File: src/rtl/time_code_rx.sv
// Pulse-width time-code receiver: synchronizes tc_in, classifies each high pulse
// into ZERO/ONE/MARK/BAD and assembles 32-bit MSB-first frames bounded by marks.
module time_code_rx #(
   parameter int unsigned CELL = 5000
) (
   input  logic        clk,
   input  logic        reset_n,
   input  logic        tc_in,
   output logic [31:0] time_word,
   output logic        time_valid,
   output logic        locked,
   output logic        err,
   output logic [7:0]  err_cnt
);

   localparam int unsigned CW = $clog2(2 * CELL + 1);

   localparam logic [CW-1:0] W_MAX   = CW'(2 * CELL);
   localparam logic [CW-1:0] T_ZERO  = CW'(CELL / 10);
   localparam logic [CW-1:0] T_ONE   = CW'((7 * CELL) / 20);
   localparam logic [CW-1:0] T_MARK  = CW'((13 * CELL) / 20);
   localparam logic [CW-1:0] T_BAD   = CW'((19 * CELL) / 20);
   localparam logic [CW-1:0] TO_LAST = CW'(2 * CELL - 1);

   typedef enum logic [1:0] {ST_HUNT, ST_DATA, ST_END} state_t;
   typedef enum logic [2:0] {SYM_NONE, SYM_ZERO, SYM_ONE, SYM_MARK, SYM_BAD} sym_t;

   state_t        state_q, state_d;
   sym_t          sym;
   logic          tc_s1, tc_s2, tc_s3;
   logic          rise, fall, timeout;
   logic [CW-1:0] w_q, to_q;
   logic [5:0]    bit_cnt_q, bit_cnt_d;
   logic [31:0]   shift_q, shift_d, word_d;
   logic          valid_d, err_d, locked_d;

   // NOTE: every clocked process uses non-blocking assignments so all registers
   // update together on the edge regardless of statement order.
   always_ff @(posedge clk or negedge reset_n) begin
      if (!reset_n) begin
         tc_s1 <= 1'b0;
         tc_s2 <= 1'b0;
         tc_s3 <= 1'b0;
      end else begin
         tc_s1 <= tc_in;
         tc_s2 <= tc_s1;
         tc_s3 <= tc_s2;
      end
   end

   assign rise = tc_s2 & ~tc_s3;
   assign fall = ~tc_s2 & tc_s3;

   // Width counts synchronized high cycles; timeout counts low cycles since the fall.
   always_ff @(posedge clk or negedge reset_n) begin
      if (!reset_n) begin
         w_q  <= '0;
         to_q <= '0;
      end else begin
         if (!tc_s2)
            w_q <= '0;
         else if (rise)
            w_q <= CW'(1);
         else if (w_q != W_MAX)
            w_q <= w_q + CW'(1);

         if (tc_s2)
            to_q <= '0;
         else if (to_q != W_MAX)
            to_q <= to_q + CW'(1);
      end
   end

   assign timeout = ~tc_s2 && (to_q == TO_LAST);

   always_comb begin
      sym = SYM_NONE;
      if (fall) begin
         if (w_q < T_ZERO)
            sym = SYM_NONE;
         else if (w_q < T_ONE)
            sym = SYM_ZERO;
         else if (w_q < T_MARK)
            sym = SYM_ONE;
         else if (w_q < T_BAD)
            sym = SYM_MARK;
         else
            sym = SYM_BAD;
      end
   end

   // NOTE: defaults first so every path assigns every output and no latch is inferred.
   always_comb begin
      state_d   = state_q;
      bit_cnt_d = bit_cnt_q;
      shift_d   = shift_q;
      word_d    = time_word;
      valid_d   = 1'b0;
      err_d     = 1'b0;
      locked_d  = locked;

      case (state_q)
         ST_HUNT: begin
            if (sym == SYM_MARK) begin
               state_d   = ST_DATA;
               bit_cnt_d = '0;
            end
         end
         ST_DATA: begin
            case (sym)
               SYM_ZERO, SYM_ONE: begin
                  shift_d   = {shift_q[30:0], sym == SYM_ONE};
                  bit_cnt_d = bit_cnt_q + 6'd1;
                  if (bit_cnt_q == 6'd31)
                     state_d = ST_END;
               end
               SYM_MARK: begin
                  err_d     = 1'b1;
                  bit_cnt_d = '0;
               end
               SYM_BAD: begin
                  err_d   = 1'b1;
                  state_d = ST_HUNT;
               end
               default: begin
                  if (timeout) begin
                     err_d   = 1'b1;
                     state_d = ST_HUNT;
                  end
               end
            endcase
         end
         ST_END: begin
            if (sym == SYM_MARK) begin
               word_d    = shift_q;
               valid_d   = 1'b1;
               locked_d  = 1'b1;
               bit_cnt_d = '0;
               state_d   = ST_DATA;
            end else if (sym != SYM_NONE || timeout) begin
               err_d   = 1'b1;
               state_d = ST_HUNT;
            end
         end
         default: state_d = ST_HUNT;
      endcase

      if (err_d)
         locked_d = 1'b0;
   end

   always_ff @(posedge clk or negedge reset_n) begin
      if (!reset_n) begin
         state_q    <= ST_HUNT;
         bit_cnt_q  <= '0;
         shift_q    <= '0;
         time_word  <= '0;
         time_valid <= 1'b0;
         locked     <= 1'b0;
         err        <= 1'b0;
         err_cnt    <= '0;
      end else begin
         state_q    <= state_d;
         bit_cnt_q  <= bit_cnt_d;
         shift_q    <= shift_d;
         time_word  <= word_d;
         time_valid <= valid_d;
         locked     <= locked_d;
         err        <= err_d;
         if (err_d && err_cnt != 8'hFF)
            err_cnt <= err_cnt + 8'd1;
      end
   end

endmodule

File: config.mk
export PLATFORM = asap7
export DESIGN_NAME = time_code_rx
export DESIGN_NICKNAME = d
export VERILOG_FILES = /design/src/rtl/time_code_rx.sv
export SDC_FILE = /design/constraint.sdc
export NUM_CORES = 1
export LEC_CHECK = 0
export ABC_AREA = 0
export BUFFER_PORTS_ARGS = -buffer_cell BUFx2_ASAP7_75t_R
export CORE_MARGIN = 1
export CORE_UTILIZATION = 50
export CORNER = WC
export CTS_CLUSTER_SIZE = 12
export DETAILED_ROUTE_END_ITERATION = 8
export GPL_TIMING_DRIVEN = 0
export PLACE_DENSITY = 0.82
export REMOVE_ABC_BUFFERS = 1
export SYNTH_ARGS = -nofsm -noshare
export SYNTH_HDL_FRONTEND = slang
export SYNTH_SLANG_ARGS = --single-unit
File: constraint.sdc
# times in ps, capacitances in fF
create_clock -name clk -period 570 [get_ports clk]
set_clock_uncertainty 10 [all_clocks]
set_input_delay 85.5 -clock clk [delete_from_list [all_inputs] [get_ports clk]]
set_output_delay 85.5 -clock clk [all_outputs]
set_load 3 [all_outputs]
Word-level counts from Yosys, hierarchy flattened:

Index checks and enable logic that the tools add are counted.
W data, S select, Z words.

* output and inout port bits: 43
* input port bits: 3
* flip-flop bits (word level): 114
* logic and storage cells: 91

* magnitude comparators: 4
* bitwise operators: 4
* $add $sub $neg: 4
* reduce and logical (&&, ||, !) cells: 17
* muxes and demuxes: 30
* eq/ne operators: 19

Operators with widths (number)
* $mux W14: 5
* $add A14 B1 Y14 const B: 2
* $ne A14 B14 Y1 const B: 2
* $pmux W6 S2: 2
* $mux W3: 5
* $eq A14 B14 Y1 const B: 1
* $lt A14 B11 Y1 const B: 1
* $lt A14 B12 Y1 const B: 1
* $lt A14 B13 Y1 const B: 1
* $lt A14 B9 Y1 const B: 1
* $pmux W2 S3: 2
* $mux W2: 5
* $ne A3 B3 Y1 const B: 3
* $add A8 B1 Y8 const B: 1
* $mux W1: 8
* $ne A8 B8 Y1 const B: 1
* $reduce_bool A2 Y1: 4
* $add A6 B1 Y6 const B: 1
* $eq A3 B2 Y1 const B: 2
* $eq A6 B5 Y1 const B: 1
* $mux W6: 1
* $reduce_and A2 Y1: 3
* $reduce_or A2 Y1: 3
* $reduce_and A5 Y1: 1
* 16 further kinds: 21

Longest topological paths before layout:

Gate-level depths: netlist of the first run.

* word-level depth: 13
* mapped depth: 10
* mapped depth without buffers: 7

Worst setup path before layout of the first run:

OpenSTA, ideal clock, no wires.

* path kind: flip-flop to flip-flop
* start: register w_q[6]
* end: register locked
* buffers on the path: 2
* slack: 19.7 ps
* arrival: 506.0 ps
* setup time: 34.3 ps
* stages on the path, launching flop included: 9
* clock period less this slack: 550.3 ps
* path through: DFFASRHQNx1 > OR2x2 > OR4x1 > AOI211x1 > AND5x2 > AND3x4 > BUFx12f > BUFx6f > OA21x2

* word-level cells in the longest chain between the ends: 13
* elaborated cells on any way between the ends: 25
* those cells by class: 4 x order compare; 4 x eq/ne; 10 x mux; 7 x reduce/logical

RTL lines
* from (decl): line 32 `logic [CW-1:0] w_q, to_q;`
* from (signal assigned): line 65 `w_q <= w_q + CW'(1);`
* $lt A14 B13 Y1: line 85 `else if (w_q < T_BAD)`
* $mux W3: line 85
* $mux W3: line 83 `else if (w_q < T_MARK)`
* $mux W3: line 81 `else if (w_q < T_ONE)`
* $mux W3 (*): line 79 `if (w_q < T_ZERO)`
* $mux W3 (*): line 78 `if (fall) begin`
* branches (longest 7 deep; another with $eq A3 B2 Y1)
* to (signal assigned): line 168 `locked <= locked_d;`
* to (decl): line 11 `output logic locked,`

Mark *: on every way between the ends.
A chain may end at the register's enable or synchronous reset.

Final worst setup path of the first run:

* start: register w_q[2]
* end: register err_cnt[0]

* word-level cells in the longest chain between the ends: 12
* elaborated cells on any way between the ends: 22
* those cells by class: 4 x order compare; 4 x eq/ne; 9 x mux; 5 x reduce/logical

RTL lines
* $lt A14 B13 Y1: line 85
* $mux W3: line 85
* $mux W3: line 83
* $mux W3: line 81
* $mux W3 (*): line 79
* $mux W3 (*): line 78
* branches (longest 4 deep; another with $eq A3 B2 Y1)
* $pmux W1 S2 (*): line 102 `case (state_q)`
* $logic_and A1 B1 Y1 (*): line 170 `if (err_d && err_cnt != 8'hFF)`
* to (signal assigned): line 171 `err_cnt <= err_cnt + 8'd1;`
* to (decl): line 13 `output logic [7:0] err_cnt`

Marked as above.

==> impl_results.html, run 1 <==
<table>
<tr><th>Metric</th><th>Value</th></tr>
<tr><th colspan="2">Outcome</th></tr>
<tr><td>Outcome</td><td>completed</td></tr>
<tr><th colspan="2">Layout</th></tr>
<tr><td># diodes</td><td>0</td></tr>
<tr><td>Post-layout net count</td><td>696</td></tr>
<tr><td>Non-filler instance count after layout</td><td>798</td></tr>
<tr><td>Post-route design area</td><td>96.6 µm²</td></tr>
<tr><td>Area growth, synth to finish</td><td>22.5%</td></tr>
<tr><td>Ratio of cells with drive above 1 in the final layout</td><td>30.9%</td></tr>
<tr><th colspan="2">Global routing</th></tr>
<tr><td>Aggregate global-route resource usage</td><td>7.93%</td></tr>
<tr><td>Via count of the first global-routing pass</td><td>4730</td></tr>
<tr><td>Maximum number of pins on one net before global-route repair</td><td>44</td></tr>
<tr><td>Remaining global-route overflow</td><td>0</td></tr>
<tr><td>First-pass GRT wire length</td><td>2190 µm</td></tr>
<tr><th colspan="2">Clock network</th></tr>
<tr><td>CTS Root Buffer Type</td><td>BUFx4_ASAP7_75t_R</td></tr>
<tr><td>Clock tree from TritonCTS</td><td>done</td></tr>
<tr><td>Clock-pin slew reported for the worst setup and hold paths after clock tree synthesis</td><td>22 ps</td></tr>
<tr><td>Maximum level of the CTS H-tree</td><td>4</td></tr>
<tr><td>Maximum buffer depth of the clock tree</td><td>2</td></tr>
<tr><td>Number of sinks handled by clock tree synthesis</td><td>114</td></tr>
<tr><td>Clock latency reported for the late side of the worst-skew pair</td><td>126 ps</td></tr>
<tr><td>TritonCTS buffer count</td><td>17</td></tr>
<tr><th colspan="2">Synth</th></tr>
<tr><td>Cell variety after synth</td><td>35</td></tr>
<tr><td>Mapped Avg Cell Area</td><td>0.157 µm²</td></tr>
<tr><td>Area share of the largest cell type after synthesis</td><td>54.8%</td></tr>
<tr><td>Flip-flop cell with the highest count after synthesis</td><td>DFFASRHQNx1_ASAP7_75t_R</td></tr>
<tr><td>Part of the Yosys area used for sequential elements</td><td>54.8%</td></tr>
<tr><td>Gate count of the mapped netlist</td><td>502</td></tr>
<tr><td>Leading cell type by number of instances after synthesis</td><td>DFFASRHQNx1_ASAP7_75t_R</td></tr>
<tr><td>Library cell occupying the most area in the post-synthesis netlist</td><td>DFFASRHQNx1_ASAP7_75t_R</td></tr>
<tr><td>Most area-consuming cells after synthesis</td><td>DFFASRHQNx1_ASAP7_75t_R 55%, NAND2x1_ASAP7_75t_R 5.5%, AOI21x1_ASAP7_75t_R 5.2%</td></tr>
<tr><td>Most used standard cells in the synthesized netlist</td><td>114 x DFFASRHQNx1_ASAP7_75t_R, 65 x INVx1_ASAP7_75t_R, 50 x NAND2x1_ASAP7_75t_R</td></tr>
<tr><td>Post-synthesis instance area</td><td>78.9 µm²</td></tr>
<tr><td>FF+latch count, synth</td><td>114</td></tr>
<tr><td>YS warnings</td><td>1</td></tr>
<tr><td>Proportion of register bits with asynchronous set or reset after synthesis</td><td>100%</td></tr>
<tr><th colspan="2">Place</th></tr>
<tr><td>Weighted congestion at the end of routability-driven global placement</td><td>0.590</td></tr>
<tr><td>IO buf count</td><td>45</td></tr>
<tr><td>Placed inst area</td><td>88.8 µm²</td></tr>
<tr><td>Total placed cells including tap cells</td><td>736</td></tr>
<tr><td>Detailed placement HPWL</td><td>853 µm</td></tr>
<tr><th colspan="2">Timing</th></tr>
<tr><td>Post-route clock period utilization</td><td>98.6%</td></tr>
<tr><td>Max Clk Rate</td><td>1.78 GHz</td></tr>
<tr><td>Tightest slew margin relative to the limit</td><td>52.4%</td></tr>
<tr><td>Final Hold Viols</td><td>0</td></tr>
<tr><td>Setup violators final</td><td>0</td></tr>
<tr><td>Clock period minus final worst setup slack</td><td>562 ps</td></tr>
<tr><td>Actual slew at the worst max-slew pin</td><td>152 ps</td></tr>
<tr><td>Pins Over Slew Limit</td><td>0</td></tr>
<tr><th colspan="2">Floorplanning</th></tr>
<tr><td>Number of top-level pins</td><td>46</td></tr>
<tr><td>Die boundary width</td><td>14.6 µm</td></tr>
<tr><td>Area inside the core boundary</td><td>156 µm²</td></tr>
<tr><td>Starting density of the core</td><td>50.7%</td></tr>
<tr><td>Site Rows</td><td>46</td></tr>
<tr><td>Height of the die</td><td>14.6 µm</td></tr>
<tr><td>Die Footprint</td><td>212 µm²</td></tr>
<tr><th colspan="2">Detailed routing</th></tr>
<tr><td>Overall routed net length</td><td>1310 µm</td></tr>
<tr><td>Remaining DRCs</td><td>0</td></tr>
<tr><td>Average wire per cell in the routed design</td><td>1.65 µm</td></tr>
<tr><td>Number of DRC markers in iteration 0</td><td>91</td></tr>
<tr><td>Length of the first detailed-routing pass in iterations</td><td>4</td></tr>
<tr><td>Routed vias</td><td>5087</td></tr>
<tr><td>ANT nets after route</td><td>0</td></tr>
<tr><td>DR vias/cell</td><td>6.37</td></tr>
<tr><th colspan="2">Critical path</th></tr>
<tr><td>Required arrival time at the worst endpoint</td><td>650 ps</td></tr>
<tr><td>Startpoint types</td><td>flip-flop</td></tr>
<tr><td>Cell with the largest stage delay on the worst path</td><td>DFFASRHQNx1_ASAP7_75t_R</td></tr>
<tr><td>Nature of the critical path endpoint</td><td>flip-flop</td></tr>
<tr><td>Most frequent cell on the critical path</td><td>OR3x1_ASAP7_75t_R</td></tr>
<tr><td>Category of the most critical setup path</td><td>flip-flop to flip-flop</td></tr>
<tr><td>Slowest Stage Delay on Critical Path</td><td>120 ps</td></tr>
<tr><td>Cell Chain, Critical Path</td><td>OR3x1 -&gt; AND2x2 -&gt; OR5x1 -&gt; AND5x2 -&gt; OA31x2 -&gt; OR3x1 -&gt; XNOR2x2</td></tr>
<tr><td>Maximum fanout along the worst path</td><td>9</td></tr>
<tr><td>Reg2Reg Setup Slack</td><td>8 ps</td></tr>
<tr><td>Arrival time worst endpoint</td><td>642 ps</td></tr>
<tr><th colspan="2">Pwr</th></tr>
<tr><td>Total leakage power</td><td>1.15 µW</td></tr>
<tr><td>Share of total power consumed by net switching</td><td>27.4%</td></tr>
<tr><td>Worst vdd rail ir drop</td><td>1.49 mV</td></tr>
<tr><td>Relative contribution of combinational cells to total power</td><td>4.4%</td></tr>
<tr><td>PD cells</td><td>3460 nW/µm²</td></tr>
<tr><td>Fraction of power consumed by sequential logic</td><td>31.2%</td></tr>
<tr><td>Power spent charging and discharging nets</td><td>91.6 µW</td></tr>
<tr><td>Internal power contribution</td><td>241 µW</td></tr>
<tr><td>Overall power</td><td>334 µW</td></tr>
<tr><td>Clock power frac</td><td>64.4%</td></tr>
<tr><th colspan="2">Run</th></tr>
<tr><td>Max cap viols</td><td>0</td></tr>
<tr><th colspan="2">Worst hold path</th></tr>
<tr><td>Worst min-delay path category</td><td>input pin to asynchronous set/reset pin</td></tr>
</table>
-- critical path, delay by kind of cell, from the launching register on --
family | cells | cell delay [ps]
AO/OA/AOI/OAI | 1 | 61
XOR/XNOR | 1 | 46
flip-flops | 1 | 120
AND/OR/NAND/NOR | 5 | 287
-- worst paths after layout --
check | from | end | cells after the start
setup / recovery | w_q[2]$_DFFE_PN0P_ | err_cnt[0]$_DFFE_PN0P_ | 7
hold / removal | reset_n | shift_q[25]$_DFFE_PN0P_ | 4
setup reg to reg | w_q[2]$_DFFE_PN0P_ | err_cnt[0]$_DFFE_PN0P_ | 7
hold reg to reg | tc_s1$_DFF_PN0_ | tc_s2$_DFF_PN0_ | 1
max in group asynchronous | reset_n | tc_s1$_DFF_PN0_ | 5
min in group clk | tc_in | tc_s1$_DFF_PN0_ | 4
-- cell type report --
cell class	instances	area [µm²]
fill	733	59.0
sequential	114	43.2
multi-input combinational	300	30.6
timing repair buffer	81	6.97
tie	114	4.99
clock buffer	23	4.51
inverter	65	2.84
tap	92	2.68
clock inverter	9	0.816
-- stage by stage --
step	setup TNS, ps	hold WS, ps	utilization (%)	worst slack, ps
after floorplan	-1618	47.3	-	-118
after global placement	-6219	60.0	56.1	-194
after detailed placement	-3277	59.0	57.1	-87.2
after CTS	0	3.32	61.4	6.01
after global routing	-0.990	17.0	62.1	-0.781
final	0	21.9	62.1	8.26
-- what timing repair did --
action                     in CTS  in global routing
gates cloned                    2                  0
hold endpoints to repair       44                  1
setup buffers                   8                 14
setup endpoints to repair      55                 41
hold buffers                    5                  1
pin swaps                       0                  3
-- registers in the layout, indices dropped and copies added (netlist names) --
register / flops
shift_q: 32
w_q: 14
tc_s1: 1
time_word: 32
locked: 1
tc_s2: 1
to_q: 14
tc_s3: 1
err_cnt: 8
err: 1
bit_cnt_q: 6
state_q: 2
time_valid: 1
-- power by group through the flow --
stage / Combinational (µW) / Sequential, µW / Clock [µW]
2_1_floorplan: 6.95 / 107 / 0
3_3_place_gp: 10.7 / 107 / 0
3_5_place_dp: 12.1 / 107 / 0
4_1_cts: 13.2 / 105 / 217
5_1_grt: 15.8 / 104 / 224
6_report: 14.6 / 104 / 215
-- cell families (layout without fill, tap and decap cells) --
group,count (synthesis),after routing,share of synthesized area [%]
AOI/OAI and AO/OA,103,103,14.6
xor gates and xnor gates,10,10,2.11
buffers and inverters,89,178,6.80
DFF,114,114,54.8
other,1,114,0.0555
and+or+nand+nor,185,187,21.7
-- per-layer routing --
metal | up-vias | wire length (µm) | GRT usage (%)
M1 | 1913 | - | -
M2 | 2844 | 456 | 16.9
M3 | 292 | 700 | 16.5
M4 | 38 | 127 | 3.04
M5 | 0 | 29 | 2.33
M6 | 0 | 0 | 0
M7 | - | 0 | 0
-- cell usage in the layout (no fill, tap or decap), drive strengths merged --
cell type	count
AND2	41
AND3	31
AND4	5
AND5	5
AO21	11
AO211	1
AO22	1
AO32	2
AOI21	35
AOI211	1
AOI22	1
BUF	104
DFFASRHQN	114
INV	74
NAND2	50
NAND3	1
NOR2	8
NOR3	1
OA21	36
OA211	3
OA31	1
OAI21	11
OR2	12
OR3	20
OR4	9
OR5	4
TIEHI	114
XNOR2	7
XOR2	3
Power figures use the tool's default switching activity.
==> inputs of run 2 (changes only) <==
--- a/config.mk
+++ b/config.mk
@@ -10,6 +10,7 @@
 export CORE_MARGIN = 1
 export CORE_UTILIZATION = 50
 export CORNER = WC
+export CTS_BUF_LIST = BUFx8_ASAP7_75t_R
 export CTS_CLUSTER_SIZE = 12
 export DETAILED_ROUTE_END_ITERATION = 8
 export GPL_TIMING_DRIVEN = 0
==> run 2 against run 1 <==
Utilization decreased by 0.77 points; clock power shrank 18%; critical path depth fell by 1; sequential power barely moved; fmax is 0.24% lower; critical path type unchanged; largest cell class unchanged; largest power group unchanged.
==> impl_results.html, run 2 (same netlist as run 1, synthesis figures left out) <==
<table>
<tr><th>Metric</th><th>Value</th></tr>
<tr><th colspan="2">Place</th></tr>
<tr><td>Placed inst area</td><td>88.8 µm²</td></tr>
<tr><td>Weighted congestion at the end of routability-driven global placement</td><td>0.590</td></tr>
<tr><td>IO buf count</td><td>45</td></tr>
<tr><td>Total placed cells including tap cells</td><td>736</td></tr>
<tr><td>Detailed placement HPWL</td><td>853 µm</td></tr>
<tr><td>Worst setup timing slack at the placement stage</td><td>-87.2 ps</td></tr>
<tr><th colspan="2">Detailed routing</th></tr>
<tr><td>Length of routed wiring on M2</td><td>465 µm</td></tr>
<tr><td>Overall routed net length</td><td>1300 µm</td></tr>
<tr><td>DR vias/cell</td><td>6.45</td></tr>
<tr><td>Average wire per cell in the routed design</td><td>1.64 µm</td></tr>
<tr><td>Length of the first detailed-routing pass in iterations</td><td>4</td></tr>
<tr><td>Routed vias</td><td>5124</td></tr>
<tr><td>Number of DRC markers in iteration 0</td><td>86</td></tr>
<tr><td>M3 WL</td><td>687 µm</td></tr>
<tr><td>Remaining DRCs</td><td>0</td></tr>
<tr><td>Sum of M4 wire segment lengths after detailed routing</td><td>107 µm</td></tr>
<tr><td>ANT nets after route</td><td>0</td></tr>
<tr><th colspan="2">Global routing</th></tr>
<tr><td>GRT Max-Usage Layer</td><td>M2</td></tr>
<tr><td>M4 routing resource usage after global routing</td><td>2.23%</td></tr>
<tr><td>GR Layer Usage M3</td><td>16.1%</td></tr>
<tr><td>Remaining global-route overflow</td><td>0</td></tr>
<tr><td>Via count of the first global-routing pass</td><td>4707</td></tr>
<tr><td>First-pass GRT wire length</td><td>2170 µm</td></tr>
<tr><td>GR M2 Demand/Resource</td><td>17.0%</td></tr>
<tr><td>Maximum number of pins on one net before global-route repair</td><td>45</td></tr>
<tr><td>Aggregate global-route resource usage</td><td>7.84%</td></tr>
<tr><th colspan="2">Run</th></tr>
<tr><td>Max cap viols</td><td>0</td></tr>
<tr><th colspan="2">Layout</th></tr>
<tr><td>Post-layout net count</td><td>692</td></tr>
<tr><td>Largest registers in the final layout</td><td>shift_q x32, time_word x32</td></tr>
<tr><td>Ratio of cells with drive above 1 in the final layout</td><td>30.5%</td></tr>
<tr><td>Non-filler instance count after layout</td><td>794</td></tr>
<tr><td># diodes</td><td>0</td></tr>
<tr><td>Combined flip-flop and latch cell area</td><td>43.2 µm²</td></tr>
<tr><td>Commonest non-fill, non-tap cells in the layout</td><td>114 x DFFASRHQNx1_ASAP7_75t_R, 114 x TIEHIx1_ASAP7_75t_R, 67 x BUFx2_ASAP7_75t_R</td></tr>
<tr><td>Post-route design area</td><td>95.4 µm²</td></tr>
<tr><td>Filler Cell Count</td><td>741</td></tr>
<tr><td>Area occupied by multi-input gates</td><td>30.6 µm²</td></tr>
<tr><td>Area growth, synth to finish</td><td>20.9%</td></tr>
<tr><th colspan="2">Pwr</th></tr>
<tr><td>Relative contribution of combinational cells to total power</td><td>4.7%</td></tr>
<tr><td>Internal power contribution</td><td>206 µW</td></tr>
<tr><td>Total leakage power</td><td>1.12 µW</td></tr>
<tr><td>Worst vdd rail ir drop</td><td>1.25 mV</td></tr>
<tr><td>Clock power frac</td><td>59.9%</td></tr>
<tr><td>Fraction of power consumed by sequential logic</td><td>35.4%</td></tr>
<tr><td>PD cells</td><td>3090 nW/µm²</td></tr>
<tr><td>Power spent charging and discharging nets</td><td>87.3 µW</td></tr>
<tr><td>Share of total power consumed by net switching</td><td>29.6%</td></tr>
<tr><th colspan="2">Floorplanning</th></tr>
<tr><td>Height of the die</td><td>14.6 µm</td></tr>
<tr><td>Starting density of the core</td><td>50.7%</td></tr>
<tr><td>Area inside the core boundary</td><td>156 µm²</td></tr>
<tr><td>Number of top-level pins</td><td>46</td></tr>
<tr><td>Site Rows</td><td>46</td></tr>
<tr><td>Die Footprint</td><td>212 µm²</td></tr>
<tr><td>Die boundary width</td><td>14.6 µm</td></tr>
<tr><th colspan="2">Timing</th></tr>
<tr><td>Sum of negative setup slack</td><td>0 ps</td></tr>
<tr><td>Worst Slack Setup Final</td><td>6.94 ps</td></tr>
<tr><td>Tightest slew margin relative to the limit</td><td>53.4%</td></tr>
<tr><td>Hold slack</td><td>4.07 ps</td></tr>
<tr><td>Actual slew at the worst max-slew pin</td><td>149 ps</td></tr>
<tr><td>Clock period minus final worst setup slack</td><td>563 ps</td></tr>
<tr><td>Setup violators final</td><td>0</td></tr>
<tr><td>Unrepaired setup endpoints after global routing</td><td>no</td></tr>
<tr><td>Final Hold Viols</td><td>0</td></tr>
<tr><td>Pins Over Slew Limit</td><td>0</td></tr>
<tr><td>Max Clk Rate</td><td>1.78 GHz</td></tr>
<tr><td>Post-route clock period utilization</td><td>98.8%</td></tr>
<tr><th colspan="2">Clock network</th></tr>
<tr><td>Maximum level of the CTS H-tree</td><td>4</td></tr>
<tr><td>Clock tree from TritonCTS</td><td>done</td></tr>
<tr><td>Clock-pin slew reported for the worst setup and hold paths after clock tree synthesis</td><td>23 ps</td></tr>
<tr><td>Maximum buffer depth of the clock tree</td><td>2</td></tr>
<tr><td>Clock latency reported for the late side of the worst-skew pair</td><td>92 ps</td></tr>
<tr><td>Number of sinks handled by clock tree synthesis</td><td>114</td></tr>
<tr><td>TritonCTS buffer count</td><td>17</td></tr>
<tr><td>CTS Root Buffer Type</td><td>BUFx8_ASAP7_75t_R</td></tr>
<tr><th colspan="2">Critical path</th></tr>
<tr><td>RR Startpoint</td><td>w_q[12]$_DFFE_PN0P_</td></tr>
<tr><td>Arrival time worst endpoint</td><td>610 ps</td></tr>
<tr><td>Nature of the critical path endpoint</td><td>flip-flop</td></tr>
<tr><td>Reg2Reg Setup Slack</td><td>7 ps</td></tr>
<tr><td>Worst Reg2Reg Path Length in Cells</td><td>6</td></tr>
<tr><td>Maximum fanout along the worst path</td><td>9</td></tr>
<tr><td>Startpoint types</td><td>flip-flop</td></tr>
<tr><td>Category of the most critical setup path</td><td>flip-flop to flip-flop</td></tr>
<tr><td>End of the worst register-to-register path</td><td>err_cnt[0]$_DFFE_PN0P_</td></tr>
<tr><td>Required arrival time at the worst endpoint</td><td>616 ps</td></tr>
<tr><th colspan="2">Outcome</th></tr>
<tr><td>Outcome</td><td>completed</td></tr>
<tr><th colspan="2">Worst hold path</th></tr>
<tr><td>Worst min-delay path category</td><td>input pin to asynchronous set/reset pin</td></tr>
</table>
==> run 2: layout make-up <==
| cell class | instances | share of cell area, % |
|---|---|---|
| timing repair buffer | 77 | 6.92 |
| multi-input combinational | 300 | 32.0 |
| sequential | 114 | 45.3 |
| inverter | 65 | 2.98 |
| clock inverter | 12 | 1.04 |
| clock buffer | 20 | 3.67 |
| tap | 92 | 2.81 |
| tie | 114 | 5.23 |
==> run 2: routing by layer <==
| metal | up-vias | share of wire (%) |
|---|---|---|
| M5 | 0 | 2.9 |
| M2 | 2881 | 36 |
| M1 | 1905 | - |
| M7 | - | 0 |
| M3 | 295 | 53 |
| M4 | 43 | 8.2 |
| M6 | 0 | 0 |
==> run 2: timing repair <==
action                                 4_1_cts  5_1_grt
resized for setup                            1        1
setup endpoints to repair                   55       22
hold buffers                                 1        0
setup buffers                                8       15
endpoints found under the hold margin        1        0
cloned                                       2        0
==> run 2: worst max-delay path by stage <==
stage,startpoint,to
final,w_q[12]$_DFFE_PN0P_,err_cnt[0]$_DFFE_PN0P_
after global routing,w_q[3]$_DFFE_PN0P_,err_cnt[2]$_DFFE_PN0P_
after CTS,w_q[12]$_DFFE_PN0P_,err_cnt[0]$_DFFE_PN0P_
after detailed placement,tc_s2$_DFF_PN0_,time_word[25]$_DFFE_PN0P_
after global placement,tc_s2$_DFF_PN0_,state_q[0]$_DFFE_PN0P_
after floorplan,w_q[11]$_DFFE_PN0P_,state_q[0]$_DFFE_PN0P_
==> run 2: power by group through the flow <==
stage | sequential [µW] | clock (µW) | combinational [µW]
global route | 104 | 185 | 15.0
global placement | 107 | 0 | 10.7
detailed placement | 107 | 0 | 12.1
finish | 104 | 177 | 13.9
CTS | 104 | 179 | 12.7
floorplan | 107 | 0 | 6.95
==> run 2: metrics by stage <==
step | power (µW) | util, %
after detailed placement | 119 | 57.1
after global routing | 304 | 61.3
after global placement | 118 | 56.1
after CTS | 296 | 60.6
after floorplan | 114 | -
final | 295 | 61.3
==> run 2: worst max-delay path, cell delays in order, from the launching register on <==
cell and delay, ps:
DFFASRHQNx1_ASAP7_75t_R 125, OR5x1_ASAP7_75t_R 77, OR5x1_ASAP7_75t_R 84, AND5x2_ASAP7_75t_R 67, OA31x2_ASAP7_75t_R 63, OR3x1_ASAP7_75t_R 54, XNOR2x2_ASAP7_75t_R 46
==> inputs of run 3 (changes only) <==
==> constraint.sdc (replaced) <==
# times in ps, capacitances in fF
create_clock -name clk -period 630 [get_ports clk]
set_clock_uncertainty 10 [all_clocks]
set_input_delay 94.5 -clock clk [delete_from_list [all_inputs] [get_ports clk]]
set_output_delay 94.5 -clock clk [all_outputs]
set_load 3 [all_outputs]
==> run 3 against run 2 <==
Routed wire length down 3.8%; sequential power down 9%; flip-flop and latch count unchanged; global-route usage down 0.12 points; largest power group unchanged; utilization down 1.1 points; combinational power down 16%; clock-buffer cell count unchanged; critical endpoint is now err_cnt[1]$_DFFE_PN0P_; final area down 1.8%; hold slack better by 8.8 ps; setup slack better by 21 ps.
==> impl_results.html, run 3 (same netlist as run 1, synthesis figures left out) <==
<table>
<tr><th>Metric</th><th>Value</th></tr>
<tr><th colspan="2">Run</th></tr>
<tr><td>Max cap viols</td><td>0</td></tr>
<tr><th colspan="2">Pwr</th></tr>
<tr><td>PD cells</td><td>2840 nW/µm²</td></tr>
<tr><td>Worst vdd rail ir drop</td><td>1.15 mV</td></tr>
<tr><td>Total leakage power</td><td>1.09 µW</td></tr>
<tr><th colspan="2">Timing</th></tr>
<tr><td>Post-route clock period utilization</td><td>95.6%</td></tr>
<tr><td>Actual slew at the worst max-slew pin</td><td>150 ps</td></tr>
<tr><td>Hold slack</td><td>12.9 ps</td></tr>
<tr><td>Final Hold Viols</td><td>0</td></tr>
<tr><td>Clock period minus final worst setup slack</td><td>602 ps</td></tr>
<tr><td>Tightest slew margin relative to the limit</td><td>53.2%</td></tr>
<tr><td>Unrepaired setup endpoints after global routing</td><td>no</td></tr>
<tr><td>Worst Slack Setup Final</td><td>27.5 ps</td></tr>
<tr><td>Pins Over Slew Limit</td><td>0</td></tr>
<tr><td>Setup violators final</td><td>0</td></tr>
<tr><td>Max Clk Rate</td><td>1.66 GHz</td></tr>
<tr><th colspan="2">Detailed routing</th></tr>
<tr><td>ANT nets after route</td><td>0</td></tr>
<tr><td>Remaining DRCs</td><td>0</td></tr>
<tr><td>Overall routed net length</td><td>1250 µm</td></tr>
<tr><td>M3 WL</td><td>652 µm</td></tr>
<tr><td>DR vias/cell</td><td>6.40</td></tr>
<tr><td>Number of DRC markers in iteration 0</td><td>107</td></tr>
<tr><td>Routed vias</td><td>4934</td></tr>
<tr><td>Average wire per cell in the routed design</td><td>1.62 µm</td></tr>
<tr><td>Length of the first detailed-routing pass in iterations</td><td>4</td></tr>
<tr><td>Sum of M4 wire segment lengths after detailed routing</td><td>105 µm</td></tr>
<tr><td>Length of routed wiring on M2</td><td>453 µm</td></tr>
<tr><th colspan="2">Floorplanning</th></tr>
<tr><td>Area inside the core boundary</td><td>156 µm²</td></tr>
<tr><td>Starting density of the core</td><td>50.7%</td></tr>
<tr><td>Die boundary width</td><td>14.6 µm</td></tr>
<tr><td>Number of top-level pins</td><td>46</td></tr>
<tr><td>Site Rows</td><td>46</td></tr>
<tr><td>Height of the die</td><td>14.6 µm</td></tr>
<tr><td>Die Footprint</td><td>212 µm²</td></tr>
<tr><th colspan="2">Clock network</th></tr>
<tr><td>Clock tree from TritonCTS</td><td>done</td></tr>
<tr><td>Clock latency reported for the late side of the worst-skew pair</td><td>92 ps</td></tr>
<tr><td>TritonCTS buffer count</td><td>17</td></tr>
<tr><td>Maximum level of the CTS H-tree</td><td>4</td></tr>
<tr><td>Clock-pin slew reported for the worst setup and hold paths after clock tree synthesis</td><td>22 ps</td></tr>
<tr><td>CTS Root Buffer Type</td><td>BUFx8_ASAP7_75t_R</td></tr>
<tr><td>Maximum buffer depth of the clock tree</td><td>2</td></tr>
<tr><td>Number of sinks handled by clock tree synthesis</td><td>114</td></tr>
<tr><th colspan="2">Layout</th></tr>
<tr><td>Largest registers in the final layout</td><td>shift_q x32, time_word x32</td></tr>
<tr><td>Post-layout net count</td><td>669</td></tr>
<tr><td># diodes</td><td>0</td></tr>
<tr><td>Area growth, synth to finish</td><td>18.7%</td></tr>
<tr><td>Ratio of cells with drive above 1 in the final layout</td><td>28.0%</td></tr>
<tr><td>Commonest non-fill, non-tap cells in the layout</td><td>114 x DFFASRHQNx1_ASAP7_75t_R, 114 x TIEHIx1_ASAP7_75t_R, 65 x INVx1_ASAP7_75t_R</td></tr>
<tr><td>Util after Layout</td><td>60.2%</td></tr>
<tr><th colspan="2">Place</th></tr>
<tr><td>Detailed placement HPWL</td><td>853 µm</td></tr>
<tr><td>Worst setup timing slack at the placement stage</td><td>-27.2 ps</td></tr>
<tr><td>IO buf count</td><td>45</td></tr>
<tr><td>Weighted congestion at the end of routability-driven global placement</td><td>0.590</td></tr>
<tr><th colspan="2">Outcome</th></tr>
<tr><td>Outcome</td><td>completed</td></tr>
<tr><th colspan="2">Critical path</th></tr>
<tr><td>Nature of the critical path endpoint</td><td>flip-flop</td></tr>
<tr><td>Maximum fanout along the worst path</td><td>9</td></tr>
<tr><td>Startpoint types</td><td>flip-flop</td></tr>
<tr><td>Category of the most critical setup path</td><td>flip-flop to flip-flop</td></tr>
<tr><td>Arrival time worst endpoint</td><td>647 ps</td></tr>
<tr><td>Required arrival time at the worst endpoint</td><td>674 ps</td></tr>
<tr><th colspan="2">Global routing</th></tr>
<tr><td>Aggregate global-route resource usage</td><td>7.72%</td></tr>
<tr><td>Remaining global-route overflow</td><td>0</td></tr>
<tr><td>Via count of the first global-routing pass</td><td>4657</td></tr>
<tr><td>First-pass GRT wire length</td><td>2150 µm</td></tr>
<tr><td>Maximum number of pins on one net before global-route repair</td><td>45</td></tr>
<tr><th colspan="2">Worst hold path</th></tr>
<tr><td>Worst min-delay path category</td><td>input pin to asynchronous set/reset pin</td></tr>
</table>
-- run 3: changes by cell type in the layout (fill, tap and decap cells not counted) --
cell / previous run / this run
BUFx2_ASAP7_75t_R: 67 / 46
AND3x2_ASAP7_75t_R: 2 / 0
AND3x1_ASAP7_75t_R: 27 / 28
BUFx3_ASAP7_75t_R: 1 / 0
-- run 3: cell type report --
type / instances / area [µm²]
fill: 742 / 62.0
sequential: 114 / 43.2
multi-input combinational: 299 / 30.4
timing repair buffer: 55 / 4.99
tie: 114 / 4.99
clock buffer: 20 / 3.50
inverter: 65 / 2.84
tap: 92 / 2.68
clock inverter: 12 / 0.991
-- run 3: worst paths after layout --
| path | start | end | slack (ps) | cells after the start |
|---|---|---|---|---|
| worst min register to register | tc_s1$_DFF_PN0_ | tc_s2$_DFF_PN0_ | 54 | 1 |
| max in group asynchronous | reset_n | tc_s1$_DFF_PN0_ | 434 | 3 |
| worst max-delay path | w_q[8]$_DFFE_PN0P_ | err_cnt[1]$_DFFE_PN0P_ | 28 | 7 |
| min in group clk | tc_in | tc_s1$_DFF_PN0_ | 23 | 2 |
| worst min-delay path | reset_n | time_word[24]$_DFFE_PN0P_ | 13 | 1 |
| worst max register to register | w_q[8]$_DFFE_PN0P_ | err_cnt[1]$_DFFE_PN0P_ | 28 | 7 |
-- run 3: timing repair --
| item | CTS | global route |
|---|---|---|
| endpoints found under the setup margin | 33 | 0 |
| hold buffers | 1 | 0 |
| hold endpoints to repair | 1 | 0 |
| gates resized for setup | 1 | 0 |
| setup buffers | 1 | 0 |
-- run 3: metal layers --
metal	part of all wire, %	track usage [%]
M3	52	15.8
M7	0	0
M4	8.4	2.23
M6	0	0
M2	36	16.7
M5	3.0	3.03
-- run 3: stage by stage --
stage               total power [µW]  instances  area, µm²  setup TNS, ps
global placement                 107        728       87.2          -1849
floorplan                        103        591       81.3          -92.9
global route                     274        771       93.6              0
CTS                              268        771       93.6              0
detailed placement               108        736       88.8           -825
finish                           266        771       93.6              0
-- run 3: power by group --
group	internal [µW]	leakage [µW]	switching, µW	total [µW]
sequential	93.3	0.208	0.992	94.5
clock	90.4	0.0816	69.3	160
combinational	2.54	0.797	8.34	11.7
total	186	1.09	78.6	266
-- run 3: worst max-delay path, stage by stage (launching register included) --
cell                     delay [ps]
DFFASRHQNx1_ASAP7_75t_R         126
AO21x1_ASAP7_75t_R               46
OR4x1_ASAP7_75t_R                62
AOI211x1_ASAP7_75t_R             77
AND5x2_ASAP7_75t_R               93
OA31x2_ASAP7_75t_R               73
OR4x1_ASAP7_75t_R                44
XNOR2x1_ASAP7_75t_R              35
